==> src/rtl/riscv_pipe_pkg.sv <==
// Shared pipeline encodings for the hazard controller and its forwarding units.
package riscv_pipe_pkg;

   localparam int REG_AW_DEF = 5;

   typedef enum logic [1:0] {
      ST_RUN   = 2'd0,
      ST_STALL = 2'd1,
      ST_FLUSH = 2'd2
   } hz_state_e;

   typedef enum logic [1:0] {
      FWD_RF  = 2'b00,
      FWD_WB  = 2'b01,
      FWD_MEM = 2'b10
   } fwd_sel_e;

endpackage

==> src/rtl/riscv_fwd_unit.sv <==
// Operand bypass select for one ALU source: EX/MEM beats MEM/WB, x0 is never bypassed.
module riscv_fwd_unit
   import riscv_pipe_pkg::*;
#(
   parameter int REG_AW    = REG_AW_DEF,
   parameter int WB_BYPASS = 1
) (
   input  logic [REG_AW-1:0] i_rs,
   input  logic [REG_AW-1:0] i_mem_rd,
   input  logic              i_mem_regwrite,
   input  logic [REG_AW-1:0] i_wb_rd,
   input  logic              i_wb_regwrite,
   output logic [1:0]        o_sel
);

   fwd_sel_e w_sel;

   // NOTE: every signal written here gets a default first, so no path leaves it unassigned and no latch is inferred.
   always_comb begin
      w_sel = FWD_RF;
      if (i_mem_regwrite && (i_mem_rd != '0) && (i_mem_rd == i_rs)) begin
         w_sel = FWD_MEM;
      end else if ((WB_BYPASS != 0) && i_wb_regwrite && (i_wb_rd != '0) && (i_wb_rd == i_rs)) begin
         w_sel = FWD_WB;
      end
   end

   assign o_sel = w_sel;

endmodule

==> src/rtl/riscv_hazard_ctrl.sv <==
// Load-use stall / taken-branch flush controller with operand forwarding and saturating
// performance counters. Hold and flush respond in the same cycle as their cause.
module riscv_hazard_ctrl
   import riscv_pipe_pkg::*;
#(
   parameter int REG_AW       = REG_AW_DEF,
   parameter int CNT_W        = 32,
   parameter int LU_STALL_CYC = 1,
   parameter int WB_BYPASS    = 1
) (
   input  logic              clk,
   input  logic              reset,
   input  logic [REG_AW-1:0] id_rs1,
   input  logic [REG_AW-1:0] id_rs2,
   input  logic              id_use_rs1,
   input  logic              id_use_rs2,
   input  logic [REG_AW-1:0] ex_rs1,
   input  logic [REG_AW-1:0] ex_rs2,
   input  logic [REG_AW-1:0] ex_rd,
   input  logic              ex_regwrite,
   input  logic              ex_memread,
   input  logic [REG_AW-1:0] mem_rd,
   input  logic              mem_regwrite,
   input  logic [REG_AW-1:0] wb_rd,
   input  logic              wb_regwrite,
   input  logic              br_taken,
   output logic              pc_hold,
   output logic              ifid_hold,
   output logic              idex_bubble,
   output logic              flush_ifid,
   output logic              flush_idex,
   output logic              flush_exmem,
   output logic [1:0]        fwd_a,
   output logic [1:0]        fwd_b,
   output logic [CNT_W-1:0]  stall_cnt,
   output logic [CNT_W-1:0]  flush_cnt
);

   localparam logic [1:0] STALL_INIT = 2'(LU_STALL_CYC - 1);

   hz_state_e        r_state;
   hz_state_e        w_state_nxt;
   logic [1:0]       r_remain;
   logic [1:0]       w_remain_nxt;
   logic [CNT_W-1:0] r_stall_cnt;
   logic [CNT_W-1:0] r_flush_cnt;
   logic             w_lu;
   logic             w_hold;
   logic             w_flush;
   logic             w_unused;

   // ex_regwrite is part of the ID/EX control bundle but a load already implies it.
   assign w_unused = ex_regwrite;

   riscv_fwd_unit #(.REG_AW(REG_AW), .WB_BYPASS(WB_BYPASS)) u_fwd_a (
      .i_rs           (ex_rs1),
      .i_mem_rd       (mem_rd),
      .i_mem_regwrite (mem_regwrite),
      .i_wb_rd        (wb_rd),
      .i_wb_regwrite  (wb_regwrite),
      .o_sel          (fwd_a)
   );

   riscv_fwd_unit #(.REG_AW(REG_AW), .WB_BYPASS(WB_BYPASS)) u_fwd_b (
      .i_rs           (ex_rs2),
      .i_mem_rd       (mem_rd),
      .i_mem_regwrite (mem_regwrite),
      .i_wb_rd        (wb_rd),
      .i_wb_regwrite  (wb_regwrite),
      .o_sel          (fwd_b)
   );

   assign w_lu = ex_memread && (ex_rd != '0) &&
                 ((id_use_rs1 && (id_rs1 == ex_rd)) || (id_use_rs2 && (id_rs2 == ex_rd)));

   always_comb begin
      w_hold       = 1'b0;
      w_flush      = 1'b0;
      w_state_nxt  = r_state;
      w_remain_nxt = r_remain;
      case (r_state)
         ST_RUN: begin
            if (br_taken) begin
               w_flush     = 1'b1;
               w_state_nxt = ST_FLUSH;
            end else if (w_lu) begin
               w_hold = 1'b1;
               if (LU_STALL_CYC > 1) begin
                  w_state_nxt  = ST_STALL;
                  w_remain_nxt = STALL_INIT;
               end
            end
         end
         ST_STALL: begin
            if (br_taken) begin
               w_flush     = 1'b1;
               w_state_nxt = ST_FLUSH;
            end else begin
               w_hold = 1'b1;
               if (r_remain <= 2'd1) w_state_nxt = ST_RUN;
               else                  w_remain_nxt = r_remain - 2'd1;
            end
         end
         default: w_state_nxt = ST_RUN;
      endcase
      // Hold/flush are suppressed for as long as reset is high, not just after the edge.
      if (reset) begin
         w_hold  = 1'b0;
         w_flush = 1'b0;
      end
   end

   // NOTE: sequential state uses non-blocking assignments so every register samples pre-edge values.
   always_ff @(posedge clk) begin
      if (reset) begin
         r_state     <= ST_RUN;
         r_remain    <= '0;
         r_stall_cnt <= '0;
         r_flush_cnt <= '0;
      end else begin
         r_state  <= w_state_nxt;
         r_remain <= w_remain_nxt;
         if (w_hold && (r_stall_cnt != '1))  r_stall_cnt <= r_stall_cnt + 1'b1;
         if (w_flush && (r_flush_cnt != '1)) r_flush_cnt <= r_flush_cnt + 1'b1;
      end
   end

   assign pc_hold     = w_hold;
   assign ifid_hold   = w_hold;
   assign idex_bubble = w_hold;
   assign flush_ifid  = w_flush;
   assign flush_idex  = w_flush;
   assign flush_exmem = w_flush;
   assign stall_cnt   = r_stall_cnt;
   assign flush_cnt   = r_flush_cnt;

endmodule

==> config.mk <==
export PLATFORM = ihp-sg13g2
export DESIGN_NAME = riscv_hazard_ctrl
export DESIGN_NICKNAME = d
export VERILOG_FILES = /design/src/rtl/riscv_pipe_pkg.sv /design/src/rtl/riscv_fwd_unit.sv /design/src/rtl/riscv_hazard_ctrl.sv
export SDC_FILE = /design/constraint.sdc
export NUM_CORES = 1
export LEC_CHECK = 0
export BUFFER_PORTS_ARGS = -buffer_cell sg13g2_buf_2
export CAP_MARGIN = 5
export CORE_MARGIN = 20
export CORE_UTILIZATION = 30
export CTS_BUF_LIST = sg13g2_buf_4 sg13g2_buf_8
export DETAILED_ROUTE_END_ITERATION = 10
export PLACE_DENSITY = 0.61
export SLEW_MARGIN = 25
export SYNTH_ARGS = -nofsm -noshare
export SYNTH_HDL_FRONTEND = slang
export SYNTH_SLANG_ARGS = --single-unit
==> constraint.sdc <==
create_clock -name clk -period 1.3 [get_ports clk]
set_input_delay 0.26 -clock clk [delete_from_list [all_inputs] [get_ports clk]]
set_output_delay 0.26 -clock clk [all_outputs]
set_load 0.01 [all_outputs]
# == Word level (Yosys, flattened, before mapping) ==
# Cells that the tools add are included.
# word_totals
in_bits,44
register_bits,68
# classes
addsub,3
bitwise_logic,2
n_mux,16
order_cmp,1
eq_ne,11
reduce_logical,20
# ops
cell,count
$add A32 B1 Y32 const B,2
$ne A32 B32 Y1 const B,2
$eq A5 B5 Y1,6
$reduce_bool A5 Y1,3
$logic_and A1 B1 Y1,12
$mux W2,5
$mux W1,9
$pmux W2 S2,1
$ne A3 B3 Y1 const B,1
$reduce_and A3 Y1,1
$eq A2 B1 Y1 const B,1
$le A2 B1 Y1 const B,1
$logic_not A2 Y1,1
$ne A2 B2 Y1 const B,1
$not A1 Y1,2
$pmux W1 S2,1
$reduce_and A2 Y1,1
$reduce_or A2 Y1,1
$sub A2 B1 Y2 const B,1
$logic_or A1 B1 Y1,1

# == Longest topological paths before layout ==
# Gate-level depths: netlist of the first run.
# logic_depth
ltp_word,9
mapped_depth,9
mapped_depth_nobuf,7

# == By module ==
# A second synthesis of the first run with hierarchy kept.
# hier_totals
hier_cells,456
area_unflattened_um2,7346.5
# modules_own_cells
mod,cells_per_inst,seq_area_each_um2,area_each_um2,instances
riscv_hazard_ctrl,416,3184.3,6831.2,1
riscv_fwd_unit,20,0.0,257.6,2

# == Worst setup path before layout of the first run ==
# Ideal clock, no wire load.
# synth_timing
path_type,flip-flop to flip-flop
start,register r_stall_cnt[1] (netlist: stall_cnt[1])
end,register r_stall_cnt[20] (netlist: stall_cnt[20])
path_stages_with_launch,9
period_less_slack_ns,1.489
setup_ns,0.118
t_required_ns,1.182
n_path_buf,2
path_slack_ns,-0.189
t_arrival_ns,1.371
path_cell_list,dfrbpq_1 -> nand4_1 -> or4_1 -> buf_4 -> or2_1 -> buf_4 -> nor4_2 -> nand2_2 -> mux2_1
# synth_between
elab_chain_cells,2
# synth_lines
item,line,text
from (decl),riscv_hazard_ctrl.sv:45,logic [CNT_W-1:0] r_stall_cnt;
from (signal assigned),riscv_hazard_ctrl.sv:123,if (w_hold && (r_stall_cnt != '1)) r_stall_cnt <= r_stall_cnt + 1'b1;
branches (longest 2 deep; another with $add A32 B1 Y32),--,
# Several ways; the timed one is not identified.
# A chain may end at the register's enable or synchronous reset.

# == Final worst setup path of the first run ==
# layout_timing
start,register r_stall_cnt[1] (netlist: stall_cnt[1])
end,register r_stall_cnt[1] (netlist: stall_cnt[1])
# The elaborated chain is that of the path after synthesis.

==> impl_metrics.ini, run 1 <==
[sta]
fin_hold_ws_ns = 0.331
slew_headroom = 0.908
worst_slew_pin_slew_ns = 0.232
fmax_mhz = 715
min_period_over_period = 1.08
hold_viol = 0
rsz0062_at_grt = yes
final.min_clock_period_ns = 1.40
finalSetupViolations = 34
worst_slack_ns = -0.0994
fanout_violations = 1
final_max_slew_viol_count = 0
setup_tns_ns = -1.88
finClkSkew_ns = 0.00574

[power_and_ir_drop]
powerDensity_nw_per_um2 = 428
clockPowerShare = 0.351
switching_power_mw = 0.774
p_seq_frac = 0.590
vdd_ir_drop_max_v = 0.00831
netSwitchingFraction = 0.168
intPower_mw = 3.83
power.static_leakage_nw = 833
p_comb_frac = 0.059

[yosys]
syn_inst = 441
yosysTopAreaCellShare = 0.445
synth_seq_cells = 65
synthFlopType = dfrbpq_1
ys_seq_area_frac = 0.445
synth_area_um2 = 7150
syn-mean-instance-area_um2 = 16.2
yosys.cell_types.count = 34
yosysWarnings = 1
yosys-top-cells-area = dfrbpq_1 45%, xor2_1 8.1%, nor2_1 5.3%, nand3_1 4.2%, xnor2_1 4.1%
synth_area_leader_cell = dfrbpq_1

[critical_path]
crit_required_ns = 1.40
crit_arrival_ns = 1.50
crit_path_end_kind = register
crit_chain = nand4_1 > or4_1 > buf_1 > nor4_2 > buf_2 > buf_2 > nor4_1 > xnor2_1 > nor2_1
slowest_delay_ns = 0.28
worstSetupPathType = register to register
crit_path_max_fanout = 4
crit_top_cell = buf_2
crit_family = simple AND/OR/NAND/NOR gates
critPathBufInv = 3
crit_slowest_cell = or4_1
worstSetupStartpointType = register

[finish]
antenna_cells = 0
final_cell_mix = 138 x buf_1, 127 x buf_2, 65 x tiehi
final_common_cell = buf_1
drive_gt1_frac = 0.287
design_area_um2 = 10800
syn_to_final_growth_pct = 50.6
final.fill_count = 1451
fin_nets = 823

[placed_design]
dpl_cell_area_um2 = 9540
place_ws_ns = -0.281
port_buffers = 116
gp_congestion = 0.610
dp_hpwl_um = 14200

[die]
dieHeight_um = 194
core_area_um2 = 23300
nWellTaps = 0
initial_core_util = 0.307
die-area_um2 = 37800
rows = 40
pin_count = 118
die_w_um = 194

[drt]
post_drt_wl_per_cell_um = 22.6
drc = 0
vias_per_cell = 5.07
num_vias = 4019
antenna_left = 0
dr.first_iter.drc_count = 157
dr.pass1.iters = 6
wl_um = 17900

[clock_tree]
clkSinkCount = 65
holdBufCountCts = 0
cts.path.max_buffers = 2
root_buffer = buf_8
htree_levels = 4
cts_tree = done
clkTransAtPathRegs_ns = 0.03
clk_latency_ns = 0.23
cts_buffers = 17

[global_route]
antenna_found_initial = 0
grt.overflow.total = 0
grt_pass1_wl_um = 27700
grt_start_max_net_pins = 17
grtUsageTotal = 0.0631
grt_pass1_vias = 4249

[run_status]
outcome = finished, violations left
failed_checks = max-fanout violations, negative setup slack

[job]
maxCapViolCount = 0

[min_path]
hold_class = register to register
final cells by class:
cell class | count | area (µm²) | share of cell area
clock buffer | 17 | 401 | 0.0372
inverter | 18 | 103 | 0.00960
sequential | 65 | 3220 | 0.299
multi-input combinational | 325 | 3810 | 0.354
timing repair buffer | 287 | 2690 | 0.250
tie | 65 | 472 | 0.0438
clock inverter | 15 | 81.6 | 0.00758
power groups by stage:
stage | Combinational (mW) | Clock, mW | Sequential (mW)
after floorplan | 0.114 | 0 | 2.74
final | 0.271 | 1.62 | 2.72
after CTS | 0.241 | 1.68 | 2.72
after global placement | 0.215 | 0 | 2.74
after global routing | 0.297 | 1.76 | 2.72
after detailed placement | 0.222 | 0 | 2.74
stage by stage:
stage	power, mW	utilization	cells
3_5_place_dp	2.96	0.410	727
4_1_cts	4.63	0.445	775
3_3_place_gp	2.96	0.410	727
5_1_grt	4.78	0.462	792
2_1_floorplan	2.86	-	505
6_report	4.61	0.462	792
tightest hold or removal path, delay by kind of cell (launching register included):
| kind | cells | cell delay [ns] |
|---|---|---|
| AOI/OAI and AO/OA | 1 | 0.06 |
| DFF | 1 | 0.19 |
| buffers and inverters | 1 | 0.04 |
state kept, by name, indices dropped and copies added, names as in the netlist:
register and count:
flush_cnt 32, r_state 1, stall_cnt 32
metal layers:
layer	global-route usage	routed length, µm	vias up
Metal3	0.0997	7610	61
Metal1	-	-	2226
Metal5	0	0	-
Metal2	0.159	10100	1732
Metal4	0	229	0
logic make-up after synthesis:
logic type / share of synthesized area
XOR/XNOR: 0.122
AND/OR/NAND/NOR: 0.305
flip-flops: 0.445
AO/OA/AOI/OAI: 0.0446
buffers and inverters: 0.0500
multiplexers: 0.0330
other: 0.00101
synth_stat cells, types with 14 or more instances:
cell and count:
buf_1 27, nand3_1 33, nor4_1 14, dfrbpq_1 65
inv_1 17, a21oi_1 14, nor2_1 52, xor2_1 40
nand2_1 19, nand4_1 26, xnor2_1 20, nor3_1 14
path summary, 6_finish.rpt:
path                 startpoint             to  slack [ns]  cells past startpoint
hold reg to reg   flush_cnt[24]  flush_cnt[24]        0.33                      2
setup reg to reg   stall_cnt[1]   stall_cnt[1]        -0.1                      9
hold / removal    flush_cnt[24]  flush_cnt[24]        0.33                      2
setup / recovery   stall_cnt[1]   stall_cnt[1]        -0.1                      9
repair_timing:
item | in CTS | in global routing
setup endpoints to repair | 38 | 71
setup buffers | 18 | 17
pin swaps | 27 | 42
resized for setup | 34 | 41
No activity file was read; power rests on OpenSTA's default activity.
==> run 2, diff against run 1 <==
- CORE_UTILIZATION: 30 -> 50
- PLACE_DENSITY: 0.61 -> 0.89
==> run 2 against run 1 <==
Against the previous run: the flow still finishes with violations (max-fanout violations, negative setup slack); final cell count shrank 1.0%; flip-flop and latch count is the same; setup slack lost 0.096 ns; maximum frequency shrank 6.4%; utilization grew 33 points; sequential share of layout area is essentially flat; combinational power grew 11%; non-clock buffer count shrank 8; worst hold slack lost 0.016 ns; critical endpoint is now idex_bubble; largest cell class unchanged.
==> impl_metrics.ini, run 2 (synthesized netlist as in run 1, its figures left out) <==
[sta]
worst_slack_ns = -0.195
worst_slew_pin_slew_ns = 0.308
hold_viol = 0
finalSetupViolations = 35
slew_headroom = 0.877
fmax_mhz = 669
fanout_violations = 1
finClkSkew_ns = 0.00437
min_period_over_period = 1.15
final_max_slew_viol_count = 0
rsz0062_at_grt = yes
final.min_clock_period_ns = 1.50

[drt]
wl_metal2_um = 10800
wl_um = 19100
wl_metal3_um = 6850
vias_per_cell = 5.52
dr.first_iter.drc_count = 318
antenna_left = 0
drc = 0
route.metal4.wl_um = 1430
num_vias = 4324
dr.pass1.iters = 4
post_drt_wl_per_cell_um = 24.3

[min_path]
holdPathStages = 2
hp-start = stall_cnt[15]
hold_class = register to register

[clock_tree]
clkTransAtPathRegs_ns = 0.03
holdBufCountCts = 0
cts_buffers = 17
htree_levels = 4
cts.path.max_buffers = 2
cts_tree = done
clkSinkCount = 65
root_buffer = buf_4
clk_latency_ns = 0.33

[placed_design]
dp_hpwl_um = 14200
port_buffers = 116
place_inst = 715
gp_congestion = 0.575
place_ws_ns = -0.270

[global_route]
grt_start_max_net_pins = 17
grt_pass1_vias = 4121
metal2_usage = 0.269
grt-busiest-layer = Metal2
grt.overflow.total = 0
grtUsageTotal = 0.0957
gr-usage-metal3 = 0.124
grt_pass1_wl_um = 27800
gr-usage-metal4 = 0.00851
antenna_found_initial = 0

[job]
maxCapViolCount = 0

[power_and_ir_drop]
p_comb_frac = 0.065
power.static_leakage_nw = 252
powerDensity_nw_per_um2 = 427
clockPowerShare = 0.344
p_seq_frac = 0.591
vdd_ir_drop_max_v = 0.00806
netSwitchingFraction = 0.168
intPower_mw = 3.82
switching_power_mw = 0.774

[die]
rows = 30
nWellTaps = 0
die-area_um2 = 25500
initial_core_util = 0.530
die_w_um = 160
pin_count = 118
dieHeight_um = 160
core_area_um2 = 13500

[finish]
antenna_cells = 0
final_cells = 784
final_common_cell = buf_1
fin_nets = 815
syn_to_final_growth_pct = 50.4
drive_gt1_frac = 0.276
final_cell_mix = 141 x buf_1, 117 x buf_2, 65 x tiehi

[critical_path]
crit_required_ns = 1.04
crit_arrival_ns = 1.24
crit_path_end_kind = primary output
r2r_cells = 6
crit_path_max_fanout = 7
startpoint = ex_rd[1]
worstSetupStartpointType = primary input
r2r-start = stall_cnt[1]
worstSetupPathType = primary input to primary output

[run_status]
failed_checks = max-fanout violations, negative setup slack
outcome = finished, violations left
-- run 2: changes by cell type in the layout (fill, tap and decap cells not counted) --
| cell | before | now |
|---|---|---|
| a21oi_1 | 13 | 12 |
| a21oi_2 | 1 | 2 |
| buf_1 | 138 | 141 |
| buf_16 | 2 | 5 |
| buf_2 | 127 | 117 |
| buf_8 | 34 | 30 |
| nand2_1 | 12 | 15 |
| nand2_2 | 8 | 5 |
| nor3_1 | 7 | 6 |
| nor3_2 | 7 | 8 |
| nor4_1 | 4 | 3 |
| nor4_2 | 17 | 18 |
-- run 2: per-stage QoR --
| step | utilization | cell area, µm² | hold slack (ns) | TNS (ns) | power (mW) |
|---|---|---|---|---|---|
| 2_1_floorplan | - | 7710 | 0.300 | -0.585 | 2.86 |
| 3_3_place_gp | 0.700 | 9450 | 0.304 | -4.12 | 2.95 |
| 3_5_place_dp | 0.700 | 9450 | 0.302 | -6.65 | 2.97 |
| 4_1_cts | 0.762 | 10300 | 0.309 | -2.24 | 4.56 |
| 5_1_grt | 0.797 | 10800 | 0.331 | -6.20 | 4.73 |
| 6_report | 0.797 | 10800 | 0.315 | -2.62 | 4.60 |
-- run 2: worst max-delay path, cell delays in order --
cell     delay (ns)
buf_2          0.08
xor2_1         0.12
nor4_1         0.24
a22oi_1        0.11
buf_4          0.11
buf_16         0.08
nor2_2         0.07
buf_8          0.09
buf_8          0.07
-- run 2: path summary, 6_finish.rpt --
check / to / slack (ns)
setup reg to reg: stall_cnt[9] / -0.13
hold / removal: stall_cnt[15] / 0.32
hold reg to reg: stall_cnt[15] / 0.32
setup / recovery: idex_bubble / -0.20
-- run 2: power groups by stage --
stage / combinational [mW] / clock [mW] / sequential, mW
after floorplan: 0.114 / 0 / 2.74
after global placement: 0.212 / 0 / 2.74
after detailed placement: 0.224 / 0 / 2.74
after CTS: 0.248 / 1.60 / 2.71
after global routing: 0.323 / 1.69 / 2.71
final: 0.300 / 1.58 / 2.71
-- run 2: final cells by class --
| class | count | area, µm² |
|---|---|---|
| clock buffer | 17 | 392 |
| clock inverter | 15 | 81.6 |
| fill | 535 | 2740 |
| inverter | 18 | 103 |
| sequential | 65 | 3220 |
| timing repair buffer | 279 | 2670 |
| multi-input combinational | 325 | 3820 |
| tie | 65 | 472 |
-- run 2: repair_timing --
item,in CTS,in global routing
endpoints found under the setup margin,41,67
resized for setup,29,39
setup buffers,18,22
pin swaps,34,54
-- run 2: layer usage --
metal | up-vias | part of all wire
Metal3 | 216 | 0.36
Metal2 | 1898 | 0.57
Metal4 | 2 | 0.075
Metal5 | - | 0.00079
Metal1 | 2208 | -
==> run 3, diff against run 2 <==
- CORE_UTILIZATION: 50 -> 49
- PLACE_DENSITY: 0.89 -> 0.87
==> run 3 against run 2 <==
Against the previous run: the run still ends with max-fanout violations, negative setup slack unresolved; clock power hardly changed; global-route usage is 0.22 points lower; total power is 1.3% lower; combinational power is 15% lower; critical path type is now register to register; largest cell class unchanged; largest power group unchanged.
==> impl_metrics.ini, run 3 (synthesized netlist as in run 1, its figures left out) <==
[run_status]
outcome = finished, violations left
failed_checks = max-fanout violations, negative setup slack

[drt]
post_drt_wl_per_cell_um = 23.7
antenna_left = 0
dr.first_iter.drc_count = 235
vias_per_cell = 5.47
wl_metal3_um = 6280
num_vias = 4330
dr.pass1.iters = 4
wl_um = 18700
wl_metal2_um = 11300
drc = 0
route.metal4.wl_um = 1170

[critical_path]
crit_arrival_ns = 1.59
reg2reg_to = stall_cnt[10]
r2r_cells = 8
crit_path_end_kind = register
crit_chain = nand4_1 > or4_1 > nor4_2 > nor4_2 > buf_2 > buf_1 > nand2_1 > mux2_1
worstSetupStartpointType = register
crit_slowest_cell = or4_1
crit_required_ns = 1.52
r2r-start = stall_cnt[1]
crit_top_cell = nor4_2
worstSetupPathType = register to register
slowest_delay_ns = 0.28
crit_path_max_fanout = 6
reg2reg_slack_ns = -0.07

[die]
dieHeight_um = 161
core_area_um2 = 14100
die_w_um = 161
rows = 31
pin_count = 118
die-area_um2 = 25900
initial_core_util = 0.507
nWellTaps = 0

[finish]
syn_to_final_growth_pct = 48.0
final_util = 0.750
drive_gt1_frac = 0.282
seq_area_um2 = 3220
antenna_cells = 0
final_cell_mix = 146 x buf_1, 127 x buf_2, 65 x tiehi
fin_nets = 823
design_area_um2 = 10600
final.fill_count = 606
final_cells = 792
multi_input_area_um2 = 3820
final_common_cell = buf_1

[clock_tree]
root_buffer = buf_4
cts_buffers = 17
clkSinkCount = 65
clk_latency_ns = 0.33
htree_levels = 4
holdBufCountCts = 0
cts.path.max_buffers = 2
clkTransAtPathRegs_ns = 0.03
cts_tree = done

[sta]
hold_viol = 0
fanout_violations = 1
finClkSkew_ns = 0.00418
fmax_mhz = 730
worst_slack_ns = -0.0699
slew_headroom = 0.916
finalSetupViolations = 27
min_period_over_period = 1.05
final.min_clock_period_ns = 1.37
worst_slew_pin_slew_ns = 0.211
rsz0062_at_grt = yes
final_max_slew_viol_count = 0

[global_route]
grtUsageTotal = 0.0935
grt_pass1_wl_um = 27800
grt.overflow.total = 0
grt_pass1_vias = 4129
antenna_found_initial = 0
grt_start_max_net_pins = 17

[placed_design]
dp_hpwl_um = 13900
gp_congestion = 0.513
dpl_cell_area_um2 = 9470
place_inst = 720
port_buffers = 116

[min_path]
holdPathStages = 3
hold_class = primary input to register
hp-start = reset
hold_end = flush_cnt[15]

[power_and_ir_drop]
powerDensity_nw_per_um2 = 429
total_power_mw = 4.54
vdd_ir_drop_max_v = 0.0120
power.static_leakage_nw = 295

[job]
maxCapViolCount = 0
-- run 3: timing repair --
action | 4_1_cts | 5_1_grt
setup endpoints to repair | 49 | 67
resized for setup | 19 | 41
setup buffers | 13 | 32
pin swaps | 26 | 55
-- run 3: stage by stage --
stage,hold WS [ns],setup slack (ns),setup TNS [ns]
6_report,0.184,-0.0699,-0.732
4_1_cts,0.177,-0.0807,-1.03
5_1_grt,0.173,-0.144,-4.44
3_5_place_dp,0.329,-0.229,-7.32
2_1_floorplan,0.300,-0.0703,-0.585
3_3_place_gp,0.316,-0.192,-5.51
-- run 3: how the worst max path moves through the flow --
stage	startpoint	endpoint	cells after the start
6_report	stall_cnt[1]	stall_cnt[10]	8
5_1_grt	r_state[1]	idex_bubble	5
4_1_cts	r_state[1]	pc_hold	5
3_5_place_dp	ex_rd[2]	stall_cnt[11]	9
3_3_place_gp	ex_rd[1]	stall_cnt[24]	9
2_1_floorplan	ex_rd[1]	stall_cnt[21]	8
-- run 3: where the power goes --
part | internal [mW] | switching, mW
registers | 2.71 | 0.00188
clock network | 0.961 | 0.605
logic | 0.115 | 0.141
total | 3.79 | 0.748
-- run 3: cell type report --
class,instances,area share
tie cells,65,0.0446
clock buffers,17,0.0370
flip-flops and latches,65,0.304
inverters,18,0.00977
repair buffers,287,0.236
multi-input cells,325,0.361
clock inverters,15,0.00771
-- run 3: worst max-delay path: cells and delay by family, from the launching register on --
kind	cells	cell delay, ns
simple gates	5	0.73
mux	1	0.15
flops	1	0.19
buf+inv	2	0.19
-- run 3: per-layer routing --
metal | share of wire | vias up | track usage
Metal1 | - | 2220 | -
Metal2 | 0.60 | 1917 | 0.281
Metal3 | 0.34 | 191 | 0.113
Metal4 | 0.062 | 2 | 0.00141
Metal5 | 0.00011 | - | 0
